===== config.mk =====
export PLATFORM = ihp-sg13g2
export DESIGN_NAME = costas_phase_detect
export DESIGN_NICKNAME = d
export VERILOG_FILES = /design/src/rtl/costas_phase_detect.sv
export SDC_FILE = /design/constraint.sdc
export NUM_CORES = 1
export LEC_CHECK = 0
export CORE_MARGIN = 20
export CORE_UTILIZATION = 48
export CTS_CLUSTER_SIZE = 8
export DETAILED_ROUTE_END_ITERATION = 7
export DONT_BUFFER_PORTS = 1
export RECOVER_POWER = 25
export SETUP_SLACK_MARGIN = 0.15
export SYNTH_ARGS = -nofsm -noshare
export SYNTH_HDL_FRONTEND = slang
export SYNTH_SLANG_ARGS = --single-unit

===== constraint.sdc =====
create_clock -name clk -period 7.1 [get_ports clk]
set_clock_uncertainty 0.2 [all_clocks]
set_input_delay 1.065 -clock clk [delete_from_list [all_inputs] [get_ports clk]]
set_output_delay 1.065 -clock clk [all_outputs]
set_load 0.005 [all_outputs]

===== src/rtl/costas_phase_detect.sv =====
// Costas-loop phase detector for BPSK/QPSK: decision-rotates I/Q, produces a
// saturated phase error, blanks the error while settling and tracks lock.
module costas_phase_detect #(
  parameter int WIDTH         = 16,
  parameter int SETTLE_CYCLES = 64,
  parameter int LOCK_THRESH   = 1024,
  parameter int LOCK_COUNT    = 256
) (
  input  logic                    clk,
  input  logic                    rst,
  input  logic [1:0]              mode,
  input  logic signed [WIDTH-1:0] in_I_tdata,
  input  logic                    in_I_tvalid,
  input  logic signed [WIDTH-1:0] in_Q_tdata,
  input  logic                    in_Q_tvalid,
  output logic signed [WIDTH-1:0] out_I_tdata,
  output logic signed [WIDTH-1:0] out_Q_tdata,
  output logic                    out_tvalid,
  output logic signed [WIDTH-1:0] error_tdata,
  output logic                    error_tvalid,
  output logic [1:0]              mode_active,
  output logic                    settling,
  output logic                    locked
);

  localparam int WP1 = WIDTH + 1;
  localparam logic [1:0] MODE_BPSK = 2'b00;
  localparam logic [1:0] MODE_QPSK = 2'b01;
  localparam logic [1:0] MODE_HOLD = 2'b10;
  localparam logic signed [WIDTH-1:0] S_MAX = {1'b0, {(WIDTH-1){1'b1}}};
  localparam logic signed [WIDTH-1:0] S_MIN = {1'b1, {(WIDTH-1){1'b0}}};
  localparam logic [15:0] SETTLE_LOAD = 16'(SETTLE_CYCLES - 1);
  localparam logic [15:0] LOCK_MAX    = 16'(LOCK_COUNT);
  localparam logic [WIDTH:0] THRESH   = WP1'(LOCK_THRESH);

  typedef enum logic {
    ST_RUN    = 1'b0,
    ST_SETTLE = 1'b1
  } state_t;

  function automatic logic signed [WIDTH-1:0] neg_sat(input logic signed [WIDTH-1:0] x);
    logic signed [WIDTH-1:0] r;
    if (x == S_MIN) r = S_MAX;
    else            r = -x;
    return r;
  endfunction

  function automatic logic signed [WIDTH-1:0] sat_narrow(input logic [WIDTH:0] x);
    logic signed [WIDTH-1:0] r;
    if (x[WIDTH] != x[WIDTH-1]) r = x[WIDTH] ? S_MIN : S_MAX;
    else                        r = x[WIDTH-1:0];
    return r;
  endfunction

  state_t                  state_r;
  logic [15:0]             settle_cnt_r;
  logic [1:0]              mode_active_r;
  logic [1:0]              mode_eff_s;
  logic                    mode_change_s;
  logic                    accept_s;

  logic                    s1_valid_r;
  logic signed [WIDTH-1:0] s1_i_r;
  logic signed [WIDTH-1:0] s1_q_r;
  logic [1:0]              s1_mode_r;
  logic                    s1_blank_r;

  logic signed [WIDTH-1:0] fold_i_s;
  logic signed [WIDTH-1:0] fold_q_s;
  logic [WIDTH:0]          diff_s;
  logic signed [WIDTH-1:0] rot_i_s;
  logic signed [WIDTH-1:0] rot_q_s;
  logic signed [WIDTH-1:0] err_raw_s;
  logic signed [WIDTH-1:0] err_s;

  logic signed [WIDTH-1:0] out_i_r;
  logic signed [WIDTH-1:0] out_q_r;
  logic signed [WIDTH-1:0] error_r;
  logic                    out_valid_r;
  logic                    eval_r;

  logic [WIDTH:0]          err_ext_s;
  logic [WIDTH:0]          err_mag_s;
  logic                    in_thresh_s;
  logic [15:0]             lock_cnt_r;
  logic                    locked_r;

  // Map the reserved mode code onto BPSK and detect a request to switch.
  always_comb begin
    mode_eff_s = MODE_BPSK;
    case (mode)
      MODE_QPSK: mode_eff_s = MODE_QPSK;
      MODE_HOLD: mode_eff_s = MODE_HOLD;
      default:   mode_eff_s = MODE_BPSK;
    endcase
    mode_change_s = (mode_eff_s != mode_active_r);
    accept_s      = in_I_tvalid & in_Q_tvalid;
  end

  // Mode/settle controller: any mode switch (re)starts the blanking window.
  always_ff @(posedge clk) begin
    if (rst) begin
      state_r       <= ST_SETTLE;
      settle_cnt_r  <= SETTLE_LOAD;
      mode_active_r <= MODE_BPSK;
    end else if (mode_change_s) begin
      state_r       <= ST_SETTLE;
      settle_cnt_r  <= SETTLE_LOAD;
      mode_active_r <= mode_eff_s;
    end else if (state_r == ST_SETTLE) begin
      if (settle_cnt_r == 16'd0) state_r <= ST_RUN;
      else                       settle_cnt_r <= settle_cnt_r - 16'd1;
    end
  end

  // Stage 1: capture the sample with the mode and blanking in force when accepted.
  always_ff @(posedge clk) begin
    if (rst) begin
      s1_valid_r <= 1'b0;
      s1_i_r     <= {WIDTH{1'b0}};
      s1_q_r     <= {WIDTH{1'b0}};
      s1_mode_r  <= MODE_BPSK;
      s1_blank_r <= 1'b0;
    end else begin
      s1_valid_r <= accept_s;
      if (accept_s) begin
        s1_i_r     <= in_I_tdata;
        s1_q_r     <= in_Q_tdata;
        s1_mode_r  <= mode_active_r;
        s1_blank_r <= (state_r == ST_SETTLE);
      end
    end
  end

  // Decision rotation and phase error for the stage-1 sample.
  always_comb begin
    fold_q_s  = s1_i_r[WIDTH-1] ? neg_sat(s1_q_r) : s1_q_r;
    fold_i_s  = s1_q_r[WIDTH-1] ? neg_sat(s1_i_r) : s1_i_r;
    diff_s    = {fold_q_s[WIDTH-1], fold_q_s} - {fold_i_s[WIDTH-1], fold_i_s};
    rot_i_s   = s1_i_r;
    rot_q_s   = s1_q_r;
    err_raw_s = {WIDTH{1'b0}};
    case (s1_mode_r)
      MODE_QPSK: begin
        rot_i_s   = fold_i_s;
        rot_q_s   = fold_q_s;
        err_raw_s = sat_narrow(diff_s);
      end
      MODE_HOLD: err_raw_s = {WIDTH{1'b0}};
      default:   err_raw_s = fold_q_s;
    endcase
    if (s1_blank_r) err_s = {WIDTH{1'b0}};
    else            err_s = err_raw_s;
  end

  // Stage 2: output registers; data holds when no sample arrives.
  always_ff @(posedge clk) begin
    if (rst) begin
      out_valid_r <= 1'b0;
      eval_r      <= 1'b0;
      out_i_r     <= {WIDTH{1'b0}};
      out_q_r     <= {WIDTH{1'b0}};
      error_r     <= {WIDTH{1'b0}};
    end else begin
      out_valid_r <= s1_valid_r;
      eval_r      <= s1_valid_r & ~s1_blank_r & (s1_mode_r != MODE_HOLD);
      if (s1_valid_r) begin
        out_i_r <= rot_i_s;
        out_q_r <= rot_q_s;
        error_r <= err_s;
      end
    end
  end

  // Magnitude in WIDTH+1 bits so the most negative error cannot wrap.
  always_comb begin
    err_ext_s   = {error_r[WIDTH-1], error_r};
    if (err_ext_s[WIDTH]) err_mag_s = {(WIDTH+1){1'b0}} - err_ext_s;
    else                  err_mag_s = err_ext_s;
    in_thresh_s = (err_mag_s < THRESH);
  end

  // Lock detector on the emitted error stream.
  always_ff @(posedge clk) begin
    if (rst) begin
      lock_cnt_r <= 16'd0;
      locked_r   <= 1'b0;
    end else if (mode_change_s || (eval_r && !in_thresh_s)) begin
      lock_cnt_r <= 16'd0;
      locked_r   <= 1'b0;
    end else begin
      if (eval_r && (lock_cnt_r != LOCK_MAX)) lock_cnt_r <= lock_cnt_r + 16'd1;
      if (lock_cnt_r == LOCK_MAX) locked_r <= 1'b1;
    end
  end

  assign out_I_tdata  = out_i_r;
  assign out_Q_tdata  = out_q_r;
  assign error_tdata  = error_r;
  assign out_tvalid   = out_valid_r;
  assign error_tvalid = out_valid_r;
  assign mode_active  = mode_active_r;
  assign settling     = (state_r == ST_SETTLE);
  assign locked       = locked_r;

endmodule


==> results list, run 1 <==
- CP Data Required Time: 7.15 ns
* Post-synthesis sequential area ratio: 39.8%
* Measured slew at the worst slew-check pin: 0.543 ns
- Detailed routing placed a total of 14700 µm of wire on Metal3.
* TritonCTS clock tree: done
- Via count of the first global-routing pass: 7507
* Most frequent cell on the critical path: sg13g2_a221oi_1
- Critical register-to-register path endpoint: error_tdata[2]
- The H-tree generated during clock tree synthesis spans 5 levels.
- Leaving out fill and tap cells, the most frequent cell in the layout is sg13g2_nand2_1.
* Clock latency of the later-clocked register in the worst-skew pair: 0.37 ns
* Clock Root Buffer: sg13g2_buf_8
* Synth Cell Area: 15000 µm²
* Leakage power of the design: 930 nW
* R2R depth: 12
* Unrepaired setup endpoints after global routing: false
- Relative slew slack: 78.3%
- For this run, design rule violations remaining after detail routing come to 0.
- Final standard cell utilization of the core: 55.5%
- TritonCTS sink count: 122
- Number of standard-cell rows in the floorplan: 46
* Number of max-fanout violations in the final report: 1
- Detailed placement ended at an HPWL of 26500 µm.
* CTS clock-pin slew for the worst setup and hold paths: 0.02 ns
* Failing checks: max-fanout violations
- The detail route stage leaves a number of antenna-violating nets equal to 0.
- Wire length of the first global-routing pass: 51600 µm
- The routed layout has 7779 vias.
- Worst path arrival time: 3.47 ns
- STA classifies the critical path startpoint as a flop.
* Reg2Reg Launch Point: s1_q_r[2]
- The share of total power dissipated in the clock network is 44.4%.
* Total CTS buffers: 49
- The tool flagged a number of max-cap violations equal to 0.
* Part of the power in registers: 45.4%
- Summing internal, switching and leakage power gives 0.00211 W.
* Number of hold-slack violations in the final timing report: 0
- Max stage delay on crit path: 0.43 ns
- DR vias/cell: 6.30
- P&R area growth vs syn: 13.3%
* Number of instances in the synthesized netlist: 1093
* WS Path Type: reg2reg
* Effective utilization at floorplan: 49.0%
- Remaining global-route overflow: 0
* Number of port buffers: 0
* Wire length per cell after detailed routing: 27.2 µm
- # Post-CTS Setup Buffers: 0
* TAP cells: 0
- Net switching is 19.9% of the power.
* Number of max-slew violations in the final report: 0
* Setup Viol. Count Final: 0
- Source of the worst hold timing path: locked
- The tightest min-delay check is of the reg2reg type.
- The number of antenna diodes in the final layout is 0.
- Metal2 WL: 16900 µm
- Capture endpoint of the worst hold path: locked
- Commonest cells after routing, fill and taps aside: sg13g2_nand2_1, sg13g2_nor2_1, sg13g2_dfrbpq_1, sg13g2_tiehi, sg13g2_a21oi_1
- In this run, post-CTS repair resized a total of 0 instances.
- WL Metal4: 1940 µm
* Max rail drop VDD: 3070 µV
- Global-route total usage across every layer: 9.51%
* Critical-path cell list: or4_1, buf_1, nor4_2, nand4_1, or2_1, a221oi_1, a221oi_1, a221oi_1, or4_1, nand3_1, a221oi_1, a21o_1
* Max Clk Rate: 292 MHz
* Result of the run: finished with violations
* Count of cell types in the netlist: 35
- R2r setup slk: 3.68 ns
* Element type at the critical path end: flop
- Post-Synthesis Mean Instance Area: 13.7 µm²
- Largest fanout of any net on the critical path: 8
* Synth Flop Type: sg13g2_dfrbpq_1
- In this run the power density over the cells is 124 nW/µm².
* Final Routed Wirelength: 33600 µm
* Detailed-router iteration count before antenna repair: 5
- Standard cell core area: 30600 µm²
* Die Ht: 217 µm
* Power share of the combinational group: 10.2%
* Die X: 217 µm
- FF+latch count, synth: 122
* Pin count of the biggest net entering global routing: 72
* I/O pin count: 92
- Layout cell share with drive strength beyond 1: 4.78%
- Hold buffer count at CTS: 0
* Clock period minus final worst setup slack: 3.42 ns
- At the end of routability-driven placement, the weighted congestion stood at 0.534.
- Net switching power: 0.000420 W
- Count of routing violations after the opening detailed-route iteration: 589
- Yosys warns: 1
- Hold Path Stages: 2
* Slowest cell on the critical path: sg13g2_a221oi_1
- Clock Tree Buf Depth: 3
* Initial antenna violation count: 0
- After the last flow step, the layout net total stands at 1269.
- Cell internal power was estimated by the tool at 0.00169 W.
- Of the available clock period, the critical path in the final layout requires 48.2%.
* Sum of negative setup slack: 0 ns
* Die area: 47000 µm²
## power groups by stage
| stage | Sequential (W) | Clock [W] | Combinational [W] |
|---|---|---|---|
| final | 0.000960 | 0.000937 | 0.000216 |
| after detailed placement | 0.000967 | 0 | 0.000210 |
| after floorplan | 0.000958 | 0 | 0.000179 |
| after CTS | 0.000960 | 0.000949 | 0.000210 |
| after global placement | 0.000967 | 0 | 0.000210 |
| after global routing | 0.000961 | 0.000989 | 0.000238 |
## Yosys cell counts, types with 16 or more instances
| library cell | count | share of area, % |
|---|---|---|
| sg13g2_nand2_1 | 187 | 9.0 |
| sg13g2_nor2_1 | 123 | 6.0 |
| sg13g2_dfrbpq_1 | 122 | 40 |
| sg13g2_a21oi_1 | 106 | 6.4 |
| sg13g2_o21ai_1 | 93 | 5.6 |
| sg13g2_buf_1 | 70 | 3.4 |
| sg13g2_nand3_1 | 35 | 2.1 |
| sg13g2_nor2b_1 | 30 | 1.8 |
| sg13g2_nor3_1 | 29 | 1.8 |
| sg13g2_xnor2_1 | 28 | 2.7 |
| sg13g2_inv_1 | 26 | 0.94 |
| sg13g2_and2_1 | 25 | 1.5 |
| sg13g2_xor2_1 | 23 | 2.2 |
| sg13g2_a221oi_1 | 19 | 1.8 |
| sg13g2_nand2b_1 | 18 | 1.1 |
| sg13g2_a21o_1 | 17 | 1.4 |
| sg13g2_nor4_1 | 16 | 1.2 |
## routing by layer
layer / up-vias / share of wire (%) / GRT usage, %
Metal2: 3509 / 50 / 24.0
Metal3: 284 / 44 / 14.9
Metal1: 3976 / - / -
Metal4: 10 / 5.8 / 0.131
Metal5: - / 0.25 / 0.0367
## critical path, delay by kind of cell (launching register included)
family,cells,cell delay [ns]
AOI/OAI and AO/OA,5,1.28
buffers and inverters,1,0.17
DFF,1,0.22
and+or+nand+nor,6,1.44
## final cells by class
cell class	count	area, µm²
fillers	1748	13600
multi-input cells	848	8010
flip-flops and latches	122	5980
clock buffers	49	1500
tie cells	122	885
repair buffers	62	450
inverters	26	142
clock inverters	6	32.7
## worst max path at each step
stage	from	endpoint	slack (ns)
2_1_floorplan	s1_i_r[9]	error_tdata[11]	4.46
3_3_place_gp	s1_q_r[2]	error_tdata[2]	3.90
3_5_place_dp	s1_q_r[2]	error_tdata[6]	3.74
4_1_cts	s1_q_r[2]	error_tdata[6]	3.74
5_1_grt	s1_q_r[2]	error_tdata[6]	3.42
6_report	s1_q_r[2]	error_tdata[2]	3.68
## registers in the layout (all words and copies together) (netlist names)
name,cells
locked,1
error_tvalid,1
mode_active,2
s1_i_r,16
settle_cnt_r,16
settling,1
s1_q_r,16
s1_blank_r,1
eval_r,1
out_I_tdata,16
lock_cnt_r,16
out_Q_tdata,16
error_tdata,16
s1_mode_r,2
s1_valid_r,1
## logic make-up after synthesis
logic type / count (synthesis) / synth area share (%)
DFF: 122 / 39.8
muxes: 9 / 1.09
and+or+nand+nor: 538 / 31.0
xor gates and xnor gates: 51 / 4.93
buffers and inverters: 122 / 6.70
other: 1 / 0.0484
AOI/OAI and AO/OA: 250 / 16.4
## per-stage QoR
stage / hold slack (ns) / instances / worst slack (ns) / area (µm²)
global route: 0.129 / 1235 / 3.42 / 17000
global placement: 0.100 / 1180 / 3.90 / 15500
detailed placement: 0.103 / 1180 / 3.74 / 15500
floorplan: 0.0774 / 1214 / 4.46 / 15900
finish: 0.0993 / 1235 / 3.68 / 17000
CTS: 0.109 / 1235 / 3.74 / 17000
No activity file was read; power rests on OpenSTA's default activity.
==> run 2: changes to the inputs <==
==> constraint.sdc (replaced) <==
create_clock -name clk -period 3.4 [get_ports clk]
set_clock_uncertainty 0.2 [all_clocks]
set_input_delay 0.51 -clock clk [delete_from_list [all_inputs] [get_ports clk]]
set_output_delay 0.51 -clock clk [all_outputs]
set_load 0.005 [all_outputs]
==> run 2 against run 1 <==
Compared with the run above:
- global-route usage rose by 0.29 points
- the flow still finishes with violations (max-fanout violations)
- clock-buffer cell count did not move
- combinational power rose by 110%
- power rose by 110%
- core utilization rose by 0.53 points
- largest cell class unchanged
- sequential share of layout area fell by 0.33 points
- setup slack got worse by 3.3 ns
==> results list, run 2 (synthesized netlist as in run 1, its figures left out) <==
* P&R area growth vs syn: 14.4% (was 13.3%)
- Switching fraction of total power: 20.0% (was 19.9%)
- Result of the run: finished with violations (unchanged)
- The via count of the first global-routing pass was 7763 (was 7507).
- Pin count of the biggest net entering global routing: 72 (unchanged)
- The worst hold margin came to 0.00104 ns (was 0.0993 ns).
* Largest fanout of any net on the critical path: 8 (unchanged)
- The final total negative setup slack came to 0 ns (unchanged).
- The most common cell after layout, fill and taps aside is sg13g2_nand2_1 (unchanged).
- Detailed placement HPWL: 27400 µm (was 26500 µm)
* CTS clock-pin slew for the worst setup and hold paths: 0.03 ns (was 0.02 ns)
- Die Ht: 217 µm (unchanged)
- Power density over the cells: 258 nW/µm² (was 124 nW/µm²)
- The die extent in x was 217 µm (unchanged).
- The number of pins with negative max-slew slack in the final report came to 0 (unchanged).
- The global router's overall resource usage was 9.80% (was 9.51%).
* Max Clk Rate: 326 MHz (was 292 MHz)
- The worst endpoint data arrival time came to 3.13 ns (was 3.47 ns).
- Hold Path Stages: 1 (was 2)
- Pint: 0.00354 W (was 0.00169 W)
* Count of unresolved DRC violations after routing: 0 (unchanged)
* Unrepaired setup endpoints after global routing: false (unchanged)
* Element type at the critical path end: flop (unchanged)
- TritonCTS sink count: 122 (unchanged)
* Number of nets at the end of the flow: 1288 (was 1269)
- Placer's final routability congestion estimate: 0.567 (was 0.534)
- The critical path class was reg2reg (unchanged).
- Clock Root Buffer: sg13g2_buf_8 (unchanged)
* Detailed-router iteration count before antenna repair: 5 (unchanged)
- The TritonCTS clock tree is done (unchanged).
- Clock Tree Buf Depth: 3 (unchanged)
* Count of routing violations after the opening detailed-route iteration: 563 (was 589)
- Total CTS buffers: 49 (unchanged)
- I/O pin count: 92 (unchanged)
* Wire length per cell after detailed routing: 27.4 µm (was 27.2 µm)
- The worst-case vdd ir drop is 11400 µV (was 3070 µV).
- The number of setup violations in the final report came to 0 (unchanged).
* Relative slew slack: 80.2% (was 78.3%)
- The total number of placement rows is 46 (unchanged).
- Measured slew at the worst slew-check pin: 0.497 ns (was 0.543 ns)
- Part of the power in registers: 45.2% (was 45.4%)
* Remaining global-route overflow: 0 (unchanged)
- Share of the cycle needed by the critical path after routing: 90.2% (was 48.2%)
- Commonest cells after routing, fill and taps aside: sg13g2_nand2_1, sg13g2_nor2_1, sg13g2_dfrbpq_1, sg13g2_tiehi, sg13g2_a21oi_1 (unchanged)
- Antenna diode count: 0 (unchanged)
- The final hold violation count is 0 (unchanged).
- Final Routed Wirelength: 34400 µm (was 33600 µm)
- Power share of the combinational group: 10.5% (was 10.2%)
* Number of port buffers: 0 (unchanged)
- R2r setup slk: 0.33 ns (was 3.68 ns)
- The initial standard-cell utilization of the core is 49.0% (unchanged).
- The final design utilization was 56.0% (was 55.5%).
* MaxCap Viol Count: 0 (unchanged)
* DR vias/cell: 6.27 (was 6.30)
- Routed Antenna Nets: 0 (unchanged)
- Failing checks: max-fanout violations (unchanged)
- The initial antenna violation count was 0 (unchanged).
- The area enclosed by the die boundary is 47000 µm² (unchanged).
- Number of max-fanout violations in the final report: 1 (unchanged)
* Standard cell core area: 30600 µm² (unchanged)
- The cell depth of the worst flop-to-flop path was 14 (was 12).
- Net switching power: 0.000887 W (was 0.000420 W)
- Clock period minus final worst setup slack: 3.07 ns (was 3.42 ns)
* DR vias: 7868 (was 7779)
- The tap cell count was 0 (unchanged).
- CP Data Required Time: 3.46 ns (was 7.15 ns)
* H-Tree Level Count: 5 (unchanged)
- The insertion delay of the later-clocked pin in the worst-skew pair was 0.37 ns (about the same).
- The endpoint of the worst-slack reg-to-reg timing path is error_tdata[11] (was error_tdata[2]).
- The launching instance or port of the critical path is s1_i_r[0] (was s1_q_r[2]).
- The fraction of layout instances using a drive strength above 1 was 4.86% (was 4.78%).
- The class of the worst hold path was in2reg (was reg2reg).
- Part of the power in the clock network: 44.3% (was 44.4%)
- Leakage power of the design: 919 nW (was 930 nW)
- Wire length of the first global-routing pass: 52900 µm (was 51600 µm)
- Setup crit start kind: flop (unchanged)
- The startpoint of the lowest-slack register-to-register path was s1_i_r[0] (was s1_q_r[2]).
- Critical Path End: error_tdata[11] (was error_tdata[2])
-- run 2: power by group through the flow --
stage / Clock [W] / Combinational (W) / Sequential [W]
3_5_place_dp: 0 / 0.000443 / 0.00202
4_1_cts: 0.00198 / 0.000444 / 0.00200
5_1_grt: 0.00207 / 0.000510 / 0.00201
3_3_place_gp: 0 / 0.000443 / 0.00202
6_report: 0.00196 / 0.000463 / 0.00200
2_1_floorplan: 0 / 0.000374 / 0.00200
-- run 2: cell type report --
cell class | count | area (µm²)
Timing Repair Buffer | 81 | 611
Tie cell | 122 | 885
Clock buffer | 49 | 1500
Multi-Input combinational cell | 848 | 8010
Fill cell | 1752 | 13500
Inverter | 26 | 142
Clock inverter | 6 | 32.7
Sequential cell | 122 | 5980
-- run 2: worst min path at each step --
| stage | startpoint | end | slack, ns |
|---|---|---|---|
| 2_1_floorplan | locked | locked | 0.08 |
| 3_3_place_gp | settle_cnt_r[12] | settle_cnt_r[12] | 0.1 |
| 3_5_place_dp | settle_cnt_r[12] | settle_cnt_r[12] | 0.10 |
| 4_1_cts | rst | out_Q_tdata[11] | 0.02 |
| 5_1_grt | rst | s1_mode_r[1] | 0.003 |
| 6_report | rst | s1_mode_r[1] | 0.001 |
-- run 2: timing repair --
item | CTS | global route
hold buffers | 0 | 1
resized for setup | 0 | 0
hold endpoints to repair | 0 | 2
setup buffers | 0 | 8
setup endpoints to repair | 0 | 14
-- run 2: critical path, cell delays in order, from the launching register on --
cell and delay [ns]:
sg13g2_dfrbpq_1 0.24, sg13g2_nor4_2 0.33, sg13g2_nand2_1 0.19, sg13g2_nor2_2 0.18, sg13g2_buf_1 0.19, sg13g2_o21ai_1 0.15, sg13g2_a21oi_1 0.10, sg13g2_a221oi_1 0.10
sg13g2_a221oi_1 0.26, sg13g2_buf_1 0.22, sg13g2_nor2_2 0.10, sg13g2_or4_1 0.20, sg13g2_and3_1 0.19, sg13g2_and3_1 0.12, sg13g2_or4_1 0.19
-- run 2: per-stage QoR --
| step | instance area, µm² | instances | total power (W) | setup WS (ns) |
|---|---|---|---|---|
| floorplan | 15900 | 1214 | 0.00237 | 0.764 |
| global placement | 15500 | 1190 | 0.00246 | 0.296 |
| detailed placement | 15500 | 1190 | 0.00246 | 0.188 |
| CTS | 17100 | 1245 | 0.00443 | 0.193 |
| global route | 17200 | 1254 | 0.00459 | 0.153 |
| finish | 17200 | 1254 | 0.00443 | 0.332 |
-- run 2: routing by layer --
layer | up-vias | wire [µm] | GRT usage, % | part of all wire [%]
Metal5 | - | 28 | 0 | 0.081
Metal1 | 4015 | - | - | -
Metal2 | 3583 | 17300 | 24.4 | 50
Metal4 | 4 | 2090 | 0.729 | 6.1
Metal3 | 266 | 14900 | 15.2 | 43
